<file path="config.mk">
export PLATFORM = asap7
export DESIGN_NAME = rom_fetch_queue
export DESIGN_NICKNAME = d
export VERILOG_FILES = /design/src/rtl/rom_fetch_queue.sv
export SDC_FILE = /design/constraint.sdc
export NUM_CORES = 1
export LEC_CHECK = 0
export ABC_AREA = 1
export BUFFER_PORTS_ARGS = -buffer_cell BUFx3_ASAP7_75t_R
export CAP_MARGIN = 10
export CORE_AREA = 1 1 18.2 18.4
export CORNER = TC
export DETAILED_ROUTE_END_ITERATION = 10
export DIE_AREA = 0 0 19.2 19.4
export PLACE_DENSITY_LB_ADDON = 0.3
export SYNTH_ARGS = -nofsm -noshare
export SYNTH_HDL_FRONTEND = slang
export SYNTH_SLANG_ARGS = --single-unit
</file>
<file path="constraint.sdc">
# times in ps, capacitances in fF
create_clock -name clk -period 655 [get_ports clk]
set_input_delay 32.75 -clock clk [delete_from_list [all_inputs] [get_ports clk]]
set_output_delay 32.75 -clock clk [all_outputs]
set_load 2 [all_outputs]
</file>
<file path="src/rtl/rom_fetch_queue.sv">
// Fetch stage feeding decode from a 1-cycle-latency ROM through a small FIFO.
// Define FETCH_BYPASS_EN to forward returning ROM words straight to decode when the FIFO is empty.
module rom_fetch_queue #(
  parameter int ADDR_W   = 10,
  parameter int DATA_W   = 32,
  parameter int DEPTH    = 4,
  parameter int RESET_PC = 0
) (
  input  logic                       clk,
  input  logic                       rst,
  output logic [ADDR_W-1:0]          rom_address,
  input  logic [DATA_W-1:0]          rom_dout,
  input  logic                       redirect_valid,
  input  logic [ADDR_W-1:0]          redirect_pc,
  output logic                       instr_valid,
  input  logic                       instr_ready,
  output logic [DATA_W-1:0]          instr_data,
  output logic [ADDR_W-1:0]          instr_pc,
  output logic [$clog2(DEPTH):0]     queue_level
);

  localparam int PW = $clog2(DEPTH);
  localparam int LW = PW + 1;

  logic [ADDR_W-1:0] pc_q, pc_d;
  logic              infl_q, infl_d;
  logic [ADDR_W-1:0] ipc_q, ipc_d;
  logic [DATA_W-1:0] dat_q [DEPTH];
  logic [DATA_W-1:0] dat_d [DEPTH];
  logic [ADDR_W-1:0] pcs_q [DEPTH];
  logic [ADDR_W-1:0] pcs_d [DEPTH];
  logic [PW-1:0]     rd_q, rd_d;
  logic [PW-1:0]     wr_q, wr_d;
  logic [LW-1:0]     cnt_q, cnt_d;

  logic issue, byp, push, pop;

  assign rom_address = pc_q;
  assign queue_level = cnt_q;

  always_comb begin
    pc_d   = pc_q;
    infl_d = 1'b0;
    ipc_d  = ipc_q;
    dat_d  = dat_q;
    pcs_d  = pcs_q;
    rd_d   = rd_q;
    wr_d   = wr_q;
    cnt_d  = cnt_q;

`ifdef FETCH_BYPASS_EN
    byp = !redirect_valid && infl_q && (cnt_q == '0);
`else
    byp = 1'b0;
`endif

    // Credit check ignores same-cycle pops so a push can never hit a full FIFO.
    issue = !redirect_valid &&
            ((cnt_q + LW'(infl_q)) < LW'(DEPTH));

    instr_valid = !redirect_valid && ((cnt_q != '0) || byp);
    instr_data  = byp ? rom_dout : dat_q[rd_q];
    instr_pc    = byp ? ipc_q    : pcs_q[rd_q];

    pop  = !redirect_valid && instr_ready && (cnt_q != '0);
    push = !redirect_valid && infl_q && !(byp && instr_ready);

    if (redirect_valid) begin
      pc_d  = redirect_pc;
      rd_d  = '0;
      wr_d  = '0;
      cnt_d = '0;
    end else begin
      if (issue) begin
        infl_d = 1'b1;
        ipc_d  = pc_q;
        pc_d   = pc_q + ADDR_W'(1);
      end
      if (push) begin
        dat_d[wr_q] = rom_dout;
        pcs_d[wr_q] = ipc_q;
        wr_d        = wr_q + PW'(1);
      end
      if (pop)
        rd_d = rd_q + PW'(1);
      cnt_d = cnt_q + LW'(push) - LW'(pop);
    end
  end

  always_ff @(posedge clk or posedge rst) begin
    if (rst) begin
      pc_q   <= ADDR_W'(RESET_PC);
      infl_q <= 1'b0;
      ipc_q  <= '0;
      rd_q   <= '0;
      wr_q   <= '0;
      cnt_q  <= '0;
      for (int i = 0; i < DEPTH; i++) begin
        dat_q[i] <= '0;
        pcs_q[i] <= '0;
      end
    end else begin
      pc_q   <= pc_d;
      infl_q <= infl_d;
      ipc_q  <= ipc_d;
      rd_q   <= rd_d;
      wr_q   <= wr_d;
      cnt_q  <= cnt_d;
      dat_q  <= dat_d;
      pcs_q  <= pcs_d;
    end
  end

endmodule

</file>
==> flow_metrics.tcl, run 1 <==
set metrics [dict create \
    root_buffer "BUFx4" \
    syn_avg_cell_area_um2 0.1499 \
    period_minus_slack_ps 444.1 \
    dieArea_um2 372.5 \
    cts_tree "built" \
    crit_fanout 54 \
    grt_usage_pct 8.728 \
    core_um2 296.7 \
    cp-end-kind "primary output" \
    antenna_cells 0 \
    min_path_type "in2reg" \
    ys_warn_count 1 \
    layout_setup_ws_ps 210.9 \
    die_w_um 19.20 \
    dpl.cell_count 1312 \
    grt_max_degree 111 \
    power_density_mw_per_mm2 9613 \
    area_growth_pct 18.66 \
    worst_slew_pin_slew_ps 285.9 \
    drive_gt1_share_pct 20.55 \
    ys_seq_area_share_pct 51.95 \
    drc 0 \
    htreeDepth 4 \
    final_cell_area_um2 169.7 \
    clk_pin_slew_ps 19 \
    io_buffers 101 \
    synth-async-reset-ratio_pct 100.0 \
    p_leak_nw 109.8 \
    finalSetupTns_ps 0 \
    max_freq_ghz 2.252 \
    final_nets 1348 \
    placed_area_um2 156.9 \
    rows 64 \
    setup-violations-final 0 \
    ys.flop_type "DFFASRHQNx1" \
    status "finished, final reports clean" \
    clk_latency_ps 88 \
    post-route-util_pct 57.20 \
    holdWs_ps 3.768 \
    grt_pass1_wl_um 4302 \
    ir_worst_vdd_v 0.002496 \
    cts_resized 0 \
    slew_headroom_pct 10.66 \
    post-dp-hpwl_um 1531 \
    grt_remaining_overflow 0 \
    numCtsBuffers 17 \
    vias_per_cell 6.712 \
    cp_data_required_time_ps 622 \
    gp_congestion 0.5207 \
    cts_sinks 196 \
    fin_cells 1442 \
    vias 9678 \
    total_power_mw 1.632 \
    period_share_pct 67.80 \
    grt_pass1_vias 8840 \
    pre_cts_ws_ps 308.6 \
    path_class "reg2out" \
    drtPass1Iterations 4 \
    synth_area_um2 143.0 \
    final_cell_mix "355 x AO21x1, 196 x DFFASRHQNx1, 196 x TIEHIx1" \
    finalMaxSlewViolations 0 \
    synth_cells 954 \
    clock_tree.buffer_depth 2 \
    rsz0062_at_grt "false" \
    synth-seq-cells 196 \
    die_h_um 19.40 \
    layout_commonest_cell "AO21x1" \
    drv_cap 0 \
    drt-total-wl_um 2669 \
    start_util_pct 48.20 \
    io_pins 102 \
    cp_data_arrival_time_ps 411 \
    finalHoldViolCount 0 \
    first_iter_violations 281 \
    critPathLaunchType "flip-flop" \
    synth_cell_type_count 27 \
    route.antenna.remaining_nets 0 \
    skew_ps 7.009 \
    wire_per_inst_um 1.851 \
]
critical path: stages, from the launching register on:
cell	delay (ps)
DFFASRHQNx1	66
INVx2	91
BUFx3	69
AO21x1	28
AO21x1	17
NAND2x1	11
BUFx3	20
synth_stat cells, types with 4 or more instances:
| cell type | number | share of area (%) |
|---|---|---|
| AOI21x1 | 5 | 0.41 |
| BUFx3 | 29 | 1.8 |
| INVx1 | 32 | 0.98 |
| NOR2x1 | 190 | 12 |
| OAI21x1 | 9 | 0.73 |
| AND3x4 | 4 | 0.57 |
| NAND2x1 | 54 | 3.3 |
| XOR2x2 | 5 | 0.56 |
| OA21x2 | 4 | 0.29 |
| BUFx2 | 28 | 1.4 |
| BUFx12f | 11 | 2.0 |
| DFFASRHQNx1 | 196 | 52 |
| NOR2x2 | 5 | 0.51 |
| AO21x1 | 355 | 22 |
| AND2x2 | 10 | 0.61 |
registers in the layout, indices dropped and copies added, names as in the netlist:
signal,flops
dat_q,128
pcs_q,40
ipc_q,10
rom_address,10
queue_level,3
rd_q,2
wr_q,2
infl_q,1
cell families (layout without fill, tap and decap cells):
| group | count (synthesis) | after routing | share of synthesized area, % |
|---|---|---|---|
| adders and majority gates | 1 | 1 | 0.1427 |
| other | 1 | 196 | 0.03058 |
| AOI/OAI and AO/OA | 375 | 375 | 23.34 |
| DFF | 196 | 196 | 51.95 |
| buffers and inverters | 104 | 269 | 6.514 |
| and+or+nand+nor | 271 | 271 | 17.35 |
| xor gates and xnor gates | 6 | 6 | 0.6728 |
layout make-up:
class	instances	area [um2]
inverter	34	1.633
clock buffer	18	3.441
multi-input combinational	653	59.37
tie	196	8.573
fill	1561	127.0
sequential	196	74.30
timing repair buffer	203	16.45
tap	128	3.732
clock inverter	14	2.231
report_power, final:
part	switching (mW)	total [mW]	leakage [nW]	internal, mW
sequential	0.114	0.673	35.6	0.559
combinational	0.318	0.685	66.9	0.368
clock	0.149	0.273	7.32	0.124
total	0.580	1.63	110	1.05
what timing repair did:
action                    CTS  global route
setup buffers               0             0
hold buffers               86            12
hold endpoints to repair  194            24
final timing paths:
| check | startpoint | endpoint | slack, ps | cells past startpoint |
|---|---|---|---|---|
| min in group asynchronous | rst | queue_level[1] | 11 | 5 |
| worst max-delay path | rd_q[0] | instr_data[17] | 211 | 6 |
| worst max register to register | infl_q | dat_q[44] | 321 | 4 |
| worst min-delay path | rom_dout[21] | dat_q[53] | 4 | 4 |
| max in group asynchronous | rst | dat_q[112] | 460 | 6 |
| worst min register to register | ipc_q[0] | ipc_q[0] | 59 | 1 |
per-layer routing:
layer	track usage (%)	vias to the layer above	routed length [um]
M7	0	-	0
M6	0	0	0
M5	2.217	0	66
M4	2.136	64	255
M3	17.47	581	1344
M2	21.02	5381	1003
M1	-	3652	-
Power figures use the tool's default switching activity.
==> inputs of run 2 (changes only) <==
ABC_AREA = 0   (was 1)
CORE_AREA = 1 1 18.5 18.7   (was 1 1 18.2 18.4)
DIE_AREA = 0 0 19.5 19.7   (was 0 0 19.2 19.4)
clock period = 440 ps   (was 655 ps; I/O delays follow)
==> run 2 against run 1 <==
Synthesized cell count grew 1.9%. Routed wire length grew 12%. Global-route usage grew 0.94 points.
==> flow_metrics.tcl, run 2 <==
set metrics [dict create \
    largest_reg_flops 128 \
    cp_data_arrival_time_ps 465 \
    finalMaxSlewViolations 0 \
    yosysMostFrequentCell "DFFASRHQNx1" \
    post-route-util_pct 59.56 \
    ys.flop_type "DFFASRHQNx1" \
    numCtsBuffers 17 \
    rows 65 \
    cts_tree "built" \
    clk_latency_ps 87 \
    top_regs "dat_q (128), pcs_q (40)" \
    cp_slowest_cell "DFFASRHQNx1" \
    wl_m2_um 1121 \
    crit_start "infl_q" \
    timing.rr.end "dat_q[48]" \
    clock_tree.buffer_depth 2 \
    reg2reg_from "infl_q" \
    crit_cells 6 \
    clk_pin_slew_ps 19 \
    finalSetupTns_ps 0 \
    first_iter_violations 267 \
    cp_slowest_stage_delay_ps 100 \
    power_density_mw_per_mm2 14960 \
    synth_area_um2 146.7 \
    routed-wl-m4_um 274 \
    max_freq_ghz 2.509 \
    crit_end "dat_q[48]" \
    period_minus_slack_ps 398.5 \
    cp-end-kind "flip-flop" \
    io_buffers 101 \
    synth_area_leaders "DFFASRHQNx1 51%, OA21x2 9.7%, NAND2x1 8.9%, OA211x2 3.6%, OAI21x1 3.5%" \
    cts_setup_buffers 0 \
    skew_ps 6.347 \
    regMostFlops "dat_q" \
    synth_top_area_share_pct 50.64 \
    area_growth_pct 24.26 \
    worst_slew_pin_slew_ps 258.8 \
    final_nets 1442 \
    ir_worst_vdd_v 0.004466 \
    root_buffer "BUFx4" \
    die_w_um 19.50 \
    grt_remaining_overflow 0 \
    die_h_um 19.70 \
    setup-violations-final 0 \
    drt-total-wl_um 2978 \
    post-dp-hpwl_um 1778 \
    cts_sinks 196 \
    synth_cells 972 \
    dieArea_um2 384.2 \
    yosysTopAreaCell "DFFASRHQNx1" \
    syn_avg_cell_area_um2 0.1509 \
    htreeDepth 4 \
    grt_pass1_vias 9900 \
    start_util_pct 47.93 \
    rrSetupSlack_ps 41 \
    reg2reg_depth 6 \
    fillerInstances 1576 \
    p_leak_nw 131.3 \
    finalHoldViolCount 0 \
    core_um2 306.1 \
    m3WireLength_um 1519 \
    cp_num_buf_inv 2 \
    grt_max_degree 129 \
    ys_warn_count 1 \
    yosys-top-cells-count "196 x DFFASRHQNx1, 149 x NAND2x1, 139 x OA21x2" \
    placed_area_um2 164.0 \
    grt_usage_pct 9.665 \
    cp_data_required_time_ps 507 \
    synth_cell_type_count 29 \
    ys_seq_area_share_pct 50.64 \
    critPathLaunchType "flip-flop" \
    m3_usage_pct 20.41 \
    slew_headroom_pct 19.14 \
    drc 0 \
    wire_per_inst_um 1.936 \
    synth-seq-cells 196 \
    vias_per_cell 6.860 \
    synth-async-reset-ratio_pct 100.0 \
    rsz0062_at_grt "false" \
    gp_congestion 0.5393 \
    final_cell_area_um2 182.3 \
    drtPass1Iterations 4 \
    route.antenna.remaining_nets 0 \
    path_class "reg2reg" \
    antenna_cells 0 \
    vias 10550 \
    final_cell_mix "196 x DFFASRHQNx1, 196 x TIEHIx1, 164 x BUFx2" \
    grt.busiest_layer "M2" \
    io_pins 102 \
    drive_gt1_share_pct 41.83 \
    grt_use_m2_pct 22.74 \
    period_share_pct 90.57 \
    drv_cap 0 \
    crit_fanout 74 \
    crit_chain "OR3x1 -> OR2x2 -> BUFx6f -> NAND2x1 -> OA21x2 -> BUFx2" \
    use_m4_pct 1.911 \
    cp_top_family "simple AND/OR/NAND/NOR gates" \
    min_path_type "in2reg" \
    status "finished, final reports clean" \
    grt_pass1_wl_um 4899 \
]
==> run 2: per-stage QoR <==
step           instances  hold WS [ps]  power [mW]  setup slack (ps)
2_1_floorplan       1167         32.67       2.002             154.1
3_3_place_gp        1342         43.88       2.247             105.2
3_5_place_dp        1342         44.06       2.261             100.2
4_1_cts             1537        0.2776       2.733             43.30
5_1_grt             1538         4.615       2.823             29.17
6_report            1538         5.556       2.727             41.49
==> run 2: timing repair <==
action	CTS	global route
setup endpoints to repair	0	0
hold buffers	163	1
hold endpoints to repair	190	2
resized for setup	0	0
==> run 2: power by group <==
part / internal, mW / total, mW / leakage [nW] / switching, mW
Sequential: 0.906 / 1.11 / 36.5 / 0.201
Clock: 0.196 / 0.407 / 7.29 / 0.211
Combinational: 0.674 / 1.21 / 87.5 / 0.539
==> run 2: logic make-up (layout without fill, tap and decap cells) <==
kind of cell | count (synthesis) | after routing | share of synthesized area [%]
buffers and inverters | 137 | 378 | 5.933
DFF | 196 | 196 | 50.64
adders and majority gates | 1 | 1 | 0.1391
AOI/OAI and AO/OA | 325 | 325 | 23.90
other | 1 | 196 | 0.02981
and+or+nand+nor | 303 | 303 | 18.36
xor gates and xnor gates | 9 | 9 | 0.9937
==> run 2: worst min-delay path by stage <==
stage / start / slack [ps] / endpoint / cells after the start
floorplan: rom_dout[4] / 33 / dat_q[100] / 1
global route: redirect_pc[2] / 5 / rom_address[2] / 5
finish: redirect_valid / 6 / queue_level[1] / 4
CTS: rst / 0.3 / dat_q[100] / 5
global placement: rst / 44 / dat_q[67] / 2
detailed placement: rst / 44 / dat_q[67] / 2
==> run 2: cell type report <==
cell class,count,area [um2],area share (%)
sequential,196,74.30,40.76
multi-input combinational,638,63.67,34.92
timing repair buffer,282,22.74,12.48
tie,196,8.573,4.703
tap,130,3.791,2.079
clock buffer,19,3.776,2.071
inverter,64,2.872,1.575
clock inverter,13,2.581,1.416
==> run 2: metal layers <==
layer,up-vias,share of wire (%)
M3,638,51
M5,0,2.1
M7,-,0
M1,3908,-
M6,0,0
M4,64,9.2
M2,5941,38
==> run 2: worst min-delay path, stage by stage <==
cell and delay (ps):
BUFx2 13, BUFx3 33, BUFx2 28, NOR2x1 10
==> inputs of run 3 (changes only) <==
--- a/config.mk
+++ b/config.mk
@@ -14,3 +14,3 @@
 export DIE_AREA = 0 0 19.5 19.7
-export PLACE_DENSITY_LB_ADDON = 0.3
+export PLACE_DENSITY = 0.69
 export SYNTH_ARGS = -nofsm -noshare
==> constraint.sdc (replaced) <==
# times in ps, capacitances in fF
create_clock -name clk -period 440 [get_ports clk]
set_input_delay 44 -clock clk [delete_from_list [all_inputs] [get_ports clk]]
set_output_delay 44 -clock clk [all_outputs]
set_load 2 [all_outputs]
==> run 3 against run 2 <==
Via count shrank 2.8%. Non-clock buffer count fell by 77. Maximum frequency decreased by 3.7%. Hold slack got worse by 1.1 ps. Clock power rose by 2%. Routed wire length up 0.10%. Final area decreased by 3.0%. Count of clock-buffer cells in the layout did not move. Flip-flop and latch count stayed put. Global-route usage barely moved. First-iteration DRC count decreased by 25%. Total power decreased by 1.9%. Critical path type is now reg2out. Critical endpoint is now instr_data[13].
==> flow_metrics.tcl, run 3 (synthesis results as in run 2) <==
set metrics [dict create \
    status "finished, final reports clean" \
    multi_input_area_um2 63.67 \
    antenna_cells 0 \
    cts_tree "built" \
    period_minus_slack_ps 413.6 \
    wire_per_inst_um 2.040 \
    vias_per_cell 7.016 \
    layout_setup_ws_ps 26.37 \
    die_h_um 19.70 \
    core_um2 306.1 \
    crit_fanout 128 \
    rrSetupSlack_ps 95 \
    root_buffer "BUFx4" \
    clk_pin_slew_ps 20 \
    setup-violations-final 0 \
    p_leak_nw 125.8 \
    vias 10250 \
    ir_worst_vdd_v 0.004796 \
    clock_tree.buffer_depth 2 \
    crit_start "rd_q[0]" \
    cp-end-kind "primary output" \
    grt_usage_pct 9.691 \
    period_share_pct 94.01 \
    route.antenna.remaining_nets 0 \
    area_growth_pct 20.51 \
    drv_cap 0 \
    worst_slew_pin_slew_ps 240.5 \
    finalHoldViolCount 0 \
    regMostFlops "dat_q" \
    placed_area_um2 164.0 \
    reg2reg_from "infl_q" \
    m3WireLength_um 1481 \
    rows 65 \
    io_pins 102 \
    start_util_pct 47.93 \
    timing.rr.end "dat_q[32]" \
    drtPass1Iterations 4 \
    cts_sinks 196 \
    top_regs "dat_q (128), pcs_q (40)" \
    io_buffers 101 \
    path_class "reg2out" \
    post-dp-hpwl_um 1797 \
    cp_slowest_cell "BUFx6f" \
    routed-wl-m4_um 286 \
    htreeDepth 4 \
    ff_latch_area_um2 74.30 \
    dpl.cell_count 1343 \
    drc 0 \
    crit_chain "BUFx6f -> OR2x2 -> OAI21x1 -> AO21x1 -> BUFx3" \
    critPathLaunchType "flip-flop" \
    grt_remaining_overflow 0 \
    cts_setup_buffers 0 \
    fin_cells 1461 \
    final_cell_area_um2 176.8 \
    final_cell_mix "196 x DFFASRHQNx1, 196 x TIEHIx1, 149 x NAND2x1" \
    clk_latency_ps 88 \
    final_nets 1365 \
    grt_pass1_vias 9434 \
    drt-total-wl_um 2981 \
    reg2reg_depth 5 \
    grt_pass1_wl_um 4851 \
    top_layer "M5" \
    cp_data_required_time_ps 396 \
    min_path_type "in2async" \
    first_iter_violations 201 \
    numCtsBuffers 17 \
    dieArea_um2 384.2 \
    grt_max_degree 129 \
    rsz0062_at_grt "false" \
    finalSetupTns_ps 0 \
    drive_gt1_share_pct 38.47 \
    max_freq_ghz 2.418 \
    pre_cts_ws_ps 99.03 \
    power_density_mw_per_mm2 15130 \
    finalMaxSlewViolations 0 \
    die_w_um 19.50 \
    cp_data_arrival_time_ps 370 \
    slew_headroom_pct 24.83 \
    largest_reg_flops 128 \
    gp_congestion 0.5281 \
    skew_ps 6.689 \
    wl_m2_um 1150 \
    fillerInstances 1589 \
    cp_slowest_stage_delay_ps 83 \
]
==> run 3: cell count changes in the layout (fill, tap and decap cells not counted), sizes merged <==
| cell | previous run | this run |
|---|---|---|
| BUF | 301 | 224 |
==> run 3: layout make-up <==
| type | instances | area share (%) |
|---|---|---|
| clock inverters | 13 | 1.616 |
| clock buffers | 19 | 2.103 |
| inverters | 64 | 1.624 |
| well taps | 130 | 2.144 |
| tie cells | 196 | 4.849 |
| multi-input cells | 638 | 36.01 |
| flip-flops and latches | 196 | 42.02 |
| repair buffers | 205 | 9.631 |
==> run 3: how the worst max path moves through the flow <==
| stage | end | slack, ps | cells after the start |
|---|---|---|---|
| after floorplan | dat_q[0] | 136 | 1 |
| after global placement | rom_address[9] | 105 | 4 |
| after detailed placement | ipc_q[3] | 99 | 4 |
| after CTS | instr_pc[6] | 24 | 5 |
| after global routing | instr_pc[6] | 12 | 5 |
| final | instr_data[13] | 26 | 5 |
==> run 3: per-layer routing <==
layer / vias up / GRT usage (%)
M1: 3754 / -
M2: 5809 / 23.83
M3: 616 / 19.41
M4: 72 / 2.133
M5: 0 / 2.092
M6: 0 / 0
M7: - / 0
==> run 3: worst max-delay path: cells and delay by family (launching register included) <==
| family | cells | cell delay (ps) |
|---|---|---|
| compound gates | 2 | 34 |
| buf+inv | 2 | 103 |
| flops | 1 | 67 |
| simple gates | 1 | 53 |
==> run 3: through the flow <==
stage | hold WS, ps | power, mW | utilization [%]
2_1_floorplan | 54.61 | 2.002 | -
6_report | 4.481 | 2.675 | 57.76
3_3_place_gp | 56.04 | 2.250 | 53.57
5_1_grt | 7.333 | 2.770 | 57.76
3_5_place_dp | 56.74 | 2.259 | 53.57
4_1_cts | 1.611 | 2.687 | 57.74
==> run 3: power breakdown <==
group,total [mW],switching [mW],internal [mW]
logic,1.15,0.523,0.629
clock network,0.417,0.221,0.197
registers,1.11,0.200,0.905
total,2.68,0.944,1.73
==> run 3: timing repair <==
action | in CTS | in global routing
hold endpoints to repair | 196 | 7
hold buffers | 85 | 1
gates resized for setup | 0 | 0
